**src/rtl/exu_issue.sv**
```systemverilog
// Issue-side controller for the execute unit: accepts one decoded instruction,
// pulses it into the EXU, waits for completion (with watchdog) and hands the result to writeback.
`ifndef ALUOP_WIDTH
`define ALUOP_WIDTH 4
`endif
`ifndef BRSEL_WIDTH
`define BRSEL_WIDTH 3
`endif

module exu_issue #(
    parameter int TIMEOUT = 128
) (
    input  logic                    clk,
    input  logic                    rst,
    // decode side
    input  logic                    id_valid,
    output logic                    id_ready,
    input  logic [63:0]             id_A,
    input  logic [63:0]             id_B,
    input  logic [63:0]             id_rs1,
    input  logic [63:0]             id_rs2,
    input  logic [63:0]             id_pc,
    input  logic [63:0]             id_sext,
    input  logic [`ALUOP_WIDTH-1:0] id_ALUop,
    input  logic [`BRSEL_WIDTH-1:0] id_BRsel,
    input  logic [2:0]              id_rsel,
    input  logic [4:0]              id_rd,
    input  logic                    id_wen,
    input  logic                    flush,
    // execute unit side
    output logic                    exu_valid,
    output logic [63:0]             A,
    output logic [63:0]             B,
    output logic [63:0]             rs1,
    output logic [63:0]             rs2,
    output logic [63:0]             pc,
    output logic [63:0]             sext_num,
    output logic [`ALUOP_WIDTH-1:0] ALUop,
    output logic [`BRSEL_WIDTH-1:0] BRsel,
    input  logic                    exu_finish,
    input  logic [63:0]             alu_out,
    input  logic [63:0]             br_out,
    input  logic [63:0]             div_out,
    input  logic [63:0]             rem_out,
    input  logic [63:0]             mul_out,
    input  logic                    redirect_valid_out,
    // writeback side
    output logic                    wb_valid,
    input  logic                    wb_ready,
    output logic [63:0]             wb_data,
    output logic [4:0]              wb_rd,
    output logic                    wb_wen,
    output logic                    wb_redirect,
    output logic [63:0]             wb_target,
    output logic                    timeout_err
);

    localparam int CW = $clog2(TIMEOUT);

    typedef enum logic [1:0] {
        S_IDLE,
        S_ISSUE,
        S_WAIT,
        S_RESP
    } state_t;

    typedef struct packed {
        logic [63:0]             a;
        logic [63:0]             b;
        logic [63:0]             rs1;
        logic [63:0]             rs2;
        logic [63:0]             pc;
        logic [63:0]             sext;
        logic [`ALUOP_WIDTH-1:0] aluop;
        logic [`BRSEL_WIDTH-1:0] brsel;
        logic [2:0]              rsel;
        logic [4:0]              rd;
        logic                    wen;
    } op_t;

    typedef struct packed {
        logic [63:0] data;
        logic [63:0] target;
        logic [4:0]  rd;
        logic        wen;
        logic        redirect;
    } wb_t;

    state_t        state_q, state_d;
    logic [CW-1:0] cnt_q, cnt_d;
    logic          kill_q, kill_d;
    op_t           op_q, op_d;
    wb_t           wb_q, wb_d;
    logic          wb_valid_q, wb_valid_d;
    logic          timeout_err_q, timeout_err_d;
    logic [63:0]   res;

    // rsel codes 5..7 fall back to the ALU result
    always_comb begin
        case (op_q.rsel)
            3'd1:    res = br_out;
            3'd2:    res = div_out;
            3'd3:    res = rem_out;
            3'd4:    res = mul_out;
            default: res = alu_out;
        endcase
    end

    always_comb begin
        state_d       = state_q;
        cnt_d         = cnt_q;
        kill_d        = kill_q;
        op_d          = op_q;
        wb_d          = wb_q;
        wb_valid_d    = wb_valid_q;
        timeout_err_d = timeout_err_q;
        case (state_q)
            S_IDLE: begin
                if (id_valid && !flush) begin
                    op_d.a     = id_A;
                    op_d.b     = id_B;
                    op_d.rs1   = id_rs1;
                    op_d.rs2   = id_rs2;
                    op_d.pc    = id_pc;
                    op_d.sext  = id_sext;
                    op_d.aluop = id_ALUop;
                    op_d.brsel = id_BRsel;
                    op_d.rsel  = id_rsel;
                    op_d.rd    = id_rd;
                    op_d.wen   = id_wen;
                    state_d    = S_ISSUE;
                end
            end
            S_ISSUE: begin
                cnt_d   = '0;
                kill_d  = 1'b0;
                state_d = S_WAIT;
            end
            S_WAIT: begin
                cnt_d = cnt_q + 1'b1;
                // a flushed div/mul still has to drain before the unit is reusable
                if (flush) kill_d = 1'b1;
                if (exu_finish) begin
                    if (kill_q || flush) begin
                        state_d = S_IDLE;
                    end else begin
                        wb_d.data     = res;
                        wb_d.target   = br_out;
                        wb_d.rd       = op_q.rd;
                        wb_d.wen      = op_q.wen;
                        wb_d.redirect = redirect_valid_out;
                        wb_valid_d    = 1'b1;
                        state_d       = S_RESP;
                    end
                end else if (cnt_q == CW'(TIMEOUT - 1)) begin
                    timeout_err_d = 1'b1;
                    state_d       = S_IDLE;
                end
            end
            S_RESP: begin
                if (wb_ready || flush) begin
                    wb_valid_d = 1'b0;
                    state_d    = S_IDLE;
                end
            end
            default: state_d = S_IDLE;
        endcase
    end

    always_ff @(posedge clk or posedge rst) begin
        if (rst) begin
            state_q       <= S_IDLE;
            cnt_q         <= '0;
            kill_q        <= 1'b0;
            op_q          <= '0;
            wb_q          <= '0;
            wb_valid_q    <= 1'b0;
            timeout_err_q <= 1'b0;
        end else begin
            state_q       <= state_d;
            cnt_q         <= cnt_d;
            kill_q        <= kill_d;
            op_q          <= op_d;
            wb_q          <= wb_d;
            wb_valid_q    <= wb_valid_d;
            timeout_err_q <= timeout_err_d;
        end
    end

    assign id_ready    = (state_q == S_IDLE);
    assign exu_valid   = (state_q == S_ISSUE);
    assign A           = op_q.a;
    assign B           = op_q.b;
    assign rs1         = op_q.rs1;
    assign rs2         = op_q.rs2;
    assign pc          = op_q.pc;
    assign sext_num    = op_q.sext;
    assign ALUop       = op_q.aluop;
    assign BRsel       = op_q.brsel;
    assign wb_valid    = wb_valid_q;
    assign wb_data     = wb_q.data;
    assign wb_rd       = wb_q.rd;
    assign wb_wen      = wb_q.wen;
    assign wb_redirect = wb_q.redirect;
    assign wb_target   = wb_q.target;
    assign timeout_err = timeout_err_q;

endmodule

```
**config.mk**
```make
export PLATFORM = ihp-sg13g2
export DESIGN_NAME = exu_issue
export DESIGN_NICKNAME = d
export VERILOG_FILES = /design/src/rtl/exu_issue.sv
export SDC_FILE = /design/constraint.sdc
export NUM_CORES = 1
export LEC_CHECK = 0
export ABC_AREA = 1
export BUFFER_PORTS_ARGS = -buffer_cell sg13g2_buf_2
export CAP_MARGIN = 20
export CELL_PAD_IN_SITES_DETAIL_PLACEMENT = 1
export CELL_PAD_IN_SITES_GLOBAL_PLACEMENT = 1
export CORE_AREA = 25 25 402 405
export CTS_BUF_LIST = sg13g2_buf_4 sg13g2_buf_8 sg13g2_buf_16
export CTS_CLUSTER_SIZE = 4
export DETAILED_ROUTE_END_ITERATION = 8
export DIE_AREA = 0 0 427 430
export PLACE_DENSITY = 0.78
export SLEW_MARGIN = 20
export SYNTH_ARGS = -nofsm -noshare
export SYNTH_HDL_FRONTEND = slang
export SYNTH_SLANG_ARGS = --single-unit
```
**constraint.sdc**
```tcl
create_clock -name clk -period 20.5 [get_ports clk]
set_input_delay 4.1 -clock clk [delete_from_list [all_inputs] [get_ports clk]]
set_output_delay 4.1 -clock clk [all_outputs]
set_load 0.03 [all_outputs]
```
==> results.cfg, run 1 <==
[die]
dieWidth_um = 427
die_h_um = 430
placementRows = 100
core_um2 = 142200
ios = 1257
initial_core_util_pct = 34.83
n_tap_cell = 0
die_area_um2 = 183600

[critical_path]
endpoint = rs2[13]$_DFFE_PP0P_
rr_endpoint = rs2[13]$_DFFE_PP0P_
cp-startpoint = flush
endpoint_kind = register
r2r_slack_ns = 17.42
crit_type = in -> reg
rr_worst_depth = 12
r2r-start = state_q[1]$_DFFE_PP0P_
path_max_fanout = 8
worst_setup_path_start_kind = input port
worstPathArrival_ns = 6.82
cp.required_ns = 20.77

[power]
fin_total_pwr_uw = 6049
ir_drop_mv = 1.202
power_density_nw_per_um2 = 93.08
cellLeakagePower_uw = 5.100

[timing]
max_slew_margin_pct = 71.95
drv_fanout = 1
fmax_mhz = 152.6
whs_ns = 0.2779
finalSetupViolCount = 0
tightest_slew_ns = 0.7034
tns_ns = 0
period_share_pct = 31.96
hold_viol = 0
finClkSkew_ns = 0.01254
fin_crit_ns = 6.552
rsz0062_at_grt = false
fin_ws_ns = 13.95
drv_slew = 0

[min_path]
hp-class = reg -> reg
hold_depth = 1

[flow_run]
drv_cap = 0

[global_route]
antenna_found_initial = 2
grt_pass1_vias = 23681
grt_max_degree = 17
grt_pass1_wl_um = 240500
grt_overflow = 0
groute.usage.overall_pct = 12.44

[synth]
yosysMostFrequentCell = dfrbpq_1
synthFlopType = dfrbpq_1
yosysTopAreaCell = dfrbpq_1
synth-seq-cells = 547
synthTopCellsByCount = 547 x dfrbpq_1, 423 x mux2_1, 394 x buf_1, 242 x nor2_1, 146 x nand2_1
netlist_area_um2 = 49540
synthCells = 2477
yosysTopAreaCellShare_pct = 54.09
ys_warn_count = 1
postSynthAreaPerCell_um2 = 20.00
seq_area_frac_synth_pct = 54.09
yosys-top-cells-area = dfrbpq_1 54%, mux2_1 15%, buf_1 5.8%, buf_16 4.9%, nor2_1 3.5%
synth_cell_types = 24
postSynthNetCount = 3204

[placement]
place_inst = 3471
place_ws_ns = 13.59
numPortBuffers = 1256
dpl.hpwl_um = 154700
gp_congestion = 0.6556

[clock_tree]
clkTransAtPathRegs_ns = 0.02
cts_hold_buf = 0
cts_buffers = 186
cts_tree = done
h-tree-depth = 5
insertion_delay_ns = 0.40
cts_buffer_depth = 4
cts_sinks = 547
cts_setup_buffers = 0
cts-root-buf = buf_16
cts_resized = 0

[detailed_routing]
first_pass_iters = 4
wl_metal4_um = 2849
vias_per_cell = 5.952
metal2Wirelength_um = 98320
drt-initial-drc-count = 1313
ant_nets = 0
remaining_drc_errors = 0
vias = 21833
routedWlPerCell_um = 50.17
wl_metal3_um = 82290
drt-total-wl_um = 184000

[cells_and_area]
layout.cells.non_filler = 3668
fin_nets = 4386
area_growth_pct = 31.17
drive_gt1_share_pct = 43.80

[status]
violations = max-fanout violations
outcome = finished, violations left
[state kept, by name (all words and copies together), names as in the netlist, 2 cells and up]
name / count
A: 64
ALUop: 4
B: 64
BRsel: 3
cnt_q: 7
op_q: 9
pc: 64
rs1: 64
rs2: 64
sext_num: 64
state_q: 2
wb_data: 64
wb_rd: 5
wb_target: 64
[cell usage in the layout, fill, tap and decap left out]
cell,count
mux2_1,423
nand3_1,121
nor2_1,242
inv_2,3
nand2_1,146
dfrbpq_1,547
nand2b_1,39
inv_1,77
nor2b_1,112
a22oi_1,3
nor3_2,1
nand2_2,10
a21oi_1,51
nor3_1,39
nor2b_2,65
nor2_2,72
inv_8,2
buf_2,1256
buf_1,256
inv_4,2
buf_16,195
antennanp,1
o21ai_1,5
[how the worst min path moves through the flow]
| stage | startpoint | endpoint |
|---|---|---|
| 2_1_floorplan | cnt_q[3]$_DFFE_PP0P_ | cnt_q[3]$_DFFE_PP0P_ |
| 3_3_place_gp | timeout_err$_DFFE_PP0P_ | timeout_err$_DFFE_PP0P_ |
| 3_5_place_dp | timeout_err$_DFFE_PP0P_ | timeout_err$_DFFE_PP0P_ |
| 4_1_cts | timeout_err$_DFFE_PP0P_ | timeout_err$_DFFE_PP0P_ |
| 5_1_grt | timeout_err$_DFFE_PP0P_ | timeout_err$_DFFE_PP0P_ |
| 6_report | timeout_err$_DFFE_PP0P_ | timeout_err$_DFFE_PP0P_ |
[layer usage]
layer | GRT usage, % | vias up | part of all wire, %
Metal5 | 0.1305 | - | 0.30
Metal4 | 0.1595 | 10 | 1.5
Metal3 | 20.16 | 352 | 45
Metal2 | 30.29 | 10957 | 53
Metal1 | - | 10514 | -
[worst max-delay path, cell delays in order]
cell and delay (ns):
buf_2 0.09, nor2b_1 0.06, nand2_2 0.09, buf_1 0.28
buf_1 0.25, buf_1 0.25, buf_1 0.27, buf_1 0.23
buf_1 0.26, buf_1 0.23, buf_1 0.25, buf_1 0.24
mux2_1 0.20
[kinds of logic after synthesis]
family | after synthesis | synth area share, %
flip-flops | 547 | 54.09
buffers and inverters | 601 | 14.45
multiplexers | 423 | 15.49
AND/OR/NAND/NOR | 847 | 14.88
AO/OA/AOI/OAI | 59 | 1.091
[cell type report]
| cell class | instances | area [um2] |
|---|---|---|
| antenna | 1 | 5.443 |
| clock buffer | 195 | 8845 |
| clock inverter | 1 | 5.443 |
| fill | 9246 | 77260 |
| inverter | 83 | 493.5 |
| multi-input combinational | 1329 | 15590 |
| sequential | 547 | 26800 |
| timing repair buffer | 1512 | 13250 |
[through the flow]
step	util (%)	cell area [um2]
final	45.68	64990
after global routing	45.68	64980
after CTS	45.68	64980
after detailed placement	39.46	56130
after global placement	39.46	56130
after floorplan	-	49540
[report_power, final]
part           total [uW]  switching, uW  internal (uW)
Combinational        1790           1120            668
Sequential           2390            220           2170
Clock                1870            491           1380
No activity file was read; power rests on OpenSTA's default activity.
==> run 2: changes to the inputs <==
Settings changed: CORE_AREA 25 25 402 405 to 25 25 405 408, DIE_AREA 0 0 427 430 to 0 0 430 433, PLACE_DENSITY 0.78 to 0.77.
Clock period 20.5 ns to 6.3 ns, I/O delays scaled along.
==> run 2 against run 1 <==
The flow still finishes with violations (max-fanout violations). Via count shrank 1.2%. Total power grew to 3.3 times the previous value. Routed wire length rose by 0.87%. Sequential power rose to 3.2 times the previous value. Clock power increased to 3.3 times the previous value. Combinational power rose to 3.3 times the previous value. Final cell count barely moved. Critical path depth is 3 lower. Cell area about the same. Die area rose by 1.4%. Register-to-register slack worse by 14 ns. Critical endpoint is now rs2[32]$_DFFE_PP0P_. Largest cell class unchanged. Largest power group unchanged.
==> results.cfg, run 2 (synthesis gave the netlist of run 1 again) <==
[clock_tree]
insertion_delay_ns = 0.42
cts_sinks = 547
cts_buffer_depth = 4
cts_resized = 0
cts-root-buf = buf_16
h-tree-depth = 5
cts_setup_buffers = 0
cts_buffers = 186
clkTransAtPathRegs_ns = 0.02
cts_tree = done
cts_hold_buf = 0

[die]
dieWidth_um = 430
placementRows = 100
die_h_um = 433
n_tap_cell = 0
core_um2 = 143300
ios = 1257
initial_core_util_pct = 34.56
die_area_um2 = 186200

[cells_and_area]
final_cell_mix = 1,258 x buf_2, 547 x dfrbpq_1, 423 x mux2_1
postLayoutCellArea_um2 = 65000
n_antenna_cell = 0
final_common_cell = buf_2
fin_nets = 4388
n_fill_cell = 9339
drive_gt1_share_pct = 43.85
area_growth_pct = 31.20

[timing]
fmax_mhz = 334.2
drv_fanout = 1
period_share_pct = 47.50
hold_viol = 0
fin_crit_ns = 2.993
finClkSkew_ns = 0.04286
max_slew_margin_pct = 73.82
whs_ns = 0.2770
fin_ws_ns = 3.307
drv_slew = 0
finalSetupViolCount = 0
tns_ns = 0
rsz0062_at_grt = false
tightest_slew_ns = 0.6564

[critical_path]
rr_worst_depth = 12
r2r_slack_ns = 3.89
endpoint_kind = register
worstPathArrival_ns = 3.28
cp.required_ns = 6.59
r2r-start = op_q[7]$_DFFE_PP0P_
rr_endpoint = wb_data[43]$_DFFE_PP0P_
path_max_fanout = 8
worst_setup_path_start_kind = input port
crit_type = in -> reg

[global_route]
grt_pass1_wl_um = 241800
grt_pass1_vias = 23677
grt_max_degree = 17
antenna_found_initial = 1
groute.usage.overall_pct = 12.39
grt_overflow = 0

[detailed_routing]
vias = 21569
drt-initial-drc-count = 1338
vias_per_cell = 5.879
ant_nets = 0
first_pass_iters = 4
remaining_drc_errors = 0
routedWlPerCell_um = 50.59
drt-total-wl_um = 185600

[power]
fin_total_pwr_uw = 19700
cellLeakagePower_uw = 5.170
ir_drop_mv = 3.904
power_density_nw_per_um2 = 303.0

[min_path]
holdPathEnd = timeout_err$_DFFE_PP0P_
worstHoldStart = timeout_err$_DFFE_PP0P_
hold_depth = 1
hp-class = reg -> reg

[placement]
post_dp_cell_area_um2 = 56150
dpl.hpwl_um = 157900
numPortBuffers = 1256
gp_congestion = 0.6736
place_ws_ns = 2.885

[status]
outcome = finished, violations left
violations = max-fanout violations

[flow_run]
drv_cap = 0
## run 2: cell count changes in the layout (fill, tap and decap cells not counted)
| cell | previous run | this run |
|---|---|---|
| buf_2 | 1256 | 1258 |
| inv_2 | 3 | 4 |
| antennanp | 1 | 0 |
| inv_1 | 77 | 76 |
## run 2: per-stage QoR
step / util, % / instances
after floorplan: - / 2477
after global placement: 39.17 / 3473
after detailed placement: 39.17 / 3473
after CTS: 45.35 / 3669
after global routing: 45.35 / 3669
final: 45.35 / 3669
## run 2: worst max-delay path by stage
| stage | from | endpoint | slack, ns |
|---|---|---|---|
| floorplan | rst | ALUop[0]$_DFFE_PP0P_ | 0.22 |
| finish | flush | rs2[32]$_DFFE_PP0P_ | 3.31 |
| detailed placement | flush | rs2[50]$_DFFE_PP0P_ | 2.88 |
| CTS | flush | rs2[53]$_DFFE_PP0P_ | 3.34 |
| global route | flush | B[3]$_DFFE_PP0P_ | 3.33 |
| global placement | id_valid | B[55]$_DFFE_PP0P_ | 3.00 |
## run 2: final cells by class
class / instances / area (um2) / area share, %
sequential: 547 / 26800 / 41.23
multi-input combinational: 1329 / 15590 / 23.98
timing repair buffer: 1514 / 13270 / 20.42
clock buffer: 195 / 8845 / 13.61
inverter: 83 / 495.3 / 0.7620
clock inverter: 1 / 5.443 / 0.008374
## run 2: worst max-delay path, cell delays in order
cell and delay, ns:
buf_2 0.08, nor2b_1 0.06, nand2_2 0.12, buf_1 0.20
buf_1 0.25, buf_1 0.27, buf_1 0.26, buf_1 0.27
buf_1 0.28, mux2_1 0.22
## run 2: power by group
group          internal, uW  switching (uW)  total, uW
Clock                  4490            1590       6080
Sequential             7050             691       7740
Combinational          2180            3690       5870
## run 2: layer usage
metal	global-route usage, %	up-vias	share of wire [%]	wire [um]
Metal2	29.49	10745	53	97480
Metal1	-	10526	-	-
Metal5	0	-	0.017	32
Metal3	20.63	294	46	85390
Metal4	0.1908	4	1.5	2712
==> run 3: changes to the inputs <==
Clock period 6.3 ns to 2.92 ns, I/O delays scaled along.
==> run 3 against run 2 <==
The run still ends with max-fanout violations unresolved. Register-to-register slack got worse by 2.9 ns. Die area unchanged. Cell area up 0.32%. Clock power grew 120%. Sequential cell count did not move. Critical endpoint is now wb_data[32]$_DFFE_PP0P_.
==> results.cfg, run 3 (synthesis gave the netlist of run 1 again) <==
[detailed_routing]
remaining_drc_errors = 0
routedWlPerCell_um = 50.81
drt-total-wl_um = 187200
vias = 22051
drt-initial-drc-count = 1183
first_pass_iters = 5
vias_per_cell = 5.986
ant_nets = 0

[placement]
gp_congestion = 0.6604
post_dp_cell_area_um2 = 56360
dpl.hpwl_um = 158100
place_ws_ns = 0.8286
numPortBuffers = 1256

[global_route]
grt_pass1_wl_um = 244000
grt_max_degree = 17
grt_overflow = 0
antenna_found_initial = 2
groute.usage.overall_pct = 12.50
grt_pass1_vias = 23516

[critical_path]
crit_type = reg -> reg
max_stage_delay_ns = 0.33
cpMostUsedCell = buf_1
r2r-start = op_q[6]$_DFFE_PP0P_
worstPathArrival_ns = 2.25
crit_slowest_cell = dfrbpq_1
path_max_fanout = 8
cp_cell_sequence = buf_1, inv_8, nand3_1, buf_1, buf_1, buf_1, nor2b_1, nor2_1, nand2_1, nor2_1, nor2b_2
r2r_slack_ns = 0.96
endpoint_kind = register
worst_setup_path_start_kind = register
rr_worst_depth = 11
rr_endpoint = wb_data[32]$_DFFE_PP0P_
cp.required_ns = 3.20

[timing]
finClkSkew_ns = 0.02000
max_slew_margin_pct = 69.05
hold_viol = 0
fin_ws_ns = 0.9561
drv_fanout = 1
fmax_mhz = 509.2
tightest_slew_ns = 0.7761
rsz0062_at_grt = false
fin_crit_ns = 1.964
finalSetupViolCount = 0
tns_ns = 0
drv_slew = 0
period_share_pct = 67.26

[die]
placementRows = 100
initial_core_util_pct = 34.56
core_um2 = 143300
die_area_um2 = 186200
n_tap_cell = 0
die_h_um = 433
ios = 1257
dieWidth_um = 430

[power]
seq_power_share_pct = 39.3
pwr-share-comb_pct = 29.8
p_clk_share_pct = 30.9
power_density_nw_per_um2 = 652.1
cellLeakagePower_uw = 5.149
p_switching_uw = 12900
fin_total_pwr_uw = 42520
internal_power_uw = 29620
ir_drop_mv = 7.783
sw_frac_of_total_pct = 30.33

[clock_tree]
cts_buffer_depth = 4
cts_hold_buf = 0
clkTransAtPathRegs_ns = 0.02
insertion_delay_ns = 0.41
cts-root-buf = buf_16
cts_setup_buffers = 0
cts_sinks = 547
cts_buffers = 186
h-tree-depth = 5
cts_tree = done
cts_resized = 0

[status]
outcome = finished, violations left
violations = max-fanout violations

[cells_and_area]
seqCellArea_um2 = 26800
n_fill_cell = 9351
final_cell_mix = 1,273 x buf_2, 547 x dfrbpq_1, 423 x mux2_1
n_antenna_cell = 0
final_common_cell = buf_2
drive_gt1_share_pct = 44.25
postLayoutCellArea_um2 = 65210
area_growth_pct = 31.62
fin_nets = 4403
multiInputGateArea_um2 = 15590

[flow_run]
drv_cap = 0

[min_path]
hold_depth = 1
hp-class = reg -> reg
worstHoldStart = timeout_err$_DFFE_PP0P_
holdPathEnd = timeout_err$_DFFE_PP0P_
==> run 3: area by class of cell <==
cell class / instances / share of cell area (%)
clock buffer: 195 / 13.56
clock inverter: 1 / 0.008347
inverter: 83 / 0.7763
multi-input combinational: 1329 / 23.90
sequential: 547 / 41.09
timing repair buffer: 1529 / 20.65
==> run 3: routing by layer <==
layer | track usage (%) | routed length, um | share of wire [%]
Metal5 | 0 | 35 | 0.019
Metal4 | 0.1819 | 3243 | 1.7
Metal3 | 21.04 | 87350 | 47
Metal2 | 29.52 | 96550 | 52
==> run 3: power by group through the flow <==
stage / Combinational (uW) / Clock [uW] / Sequential, uW
floorplan: 8380 / 0 / 16900
global placement: 12500 / 0 / 16700
detailed placement: 12600 / 0 / 16700
CTS: 12700 / 13100 / 16700
global route: 13300 / 13500 / 17000
finish: 12700 / 13100 / 16700
==> run 3: stage by stage <==
| step | hold WS [ns] | cells | utilization, % |
|---|---|---|---|
| after CTS | 0.2612 | 3684 | 45.49 |
| after global routing | 0.2558 | 3684 | 45.49 |
| after detailed placement | 0.2796 | 3488 | 39.32 |
| after floorplan | 0.2770 | 2477 | - |
| final | 0.2925 | 3684 | 45.49 |
| after global placement | 0.2741 | 3488 | 39.32 |
==> run 3: worst max-delay path, delay by kind of cell, from the launching register on <==
kind,cells,cell delay (ns)
and+or+nand+nor,6,0.54
DFF,1,0.33
buffers and inverters,5,0.97
==> run 3: how the worst max path moves through the flow <==
stage | startpoint | end | depth (start not counted)
3_5_place_dp | flush | pc[23]$_DFFE_PP0P_ | 7
2_1_floorplan | rst | ALUop[0]$_DFFE_PP0P_ | 1
6_report | op_q[6]$_DFFE_PP0P_ | wb_data[32]$_DFFE_PP0P_ | 11
5_1_grt | op_q[6]$_DFFE_PP0P_ | wb_data[39]$_DFFE_PP0P_ | 10
4_1_cts | op_q[6]$_DFFE_PP0P_ | wb_data[39]$_DFFE_PP0P_ | 10
3_3_place_gp | id_valid | pc[29]$_DFFE_PP0P_ | 7
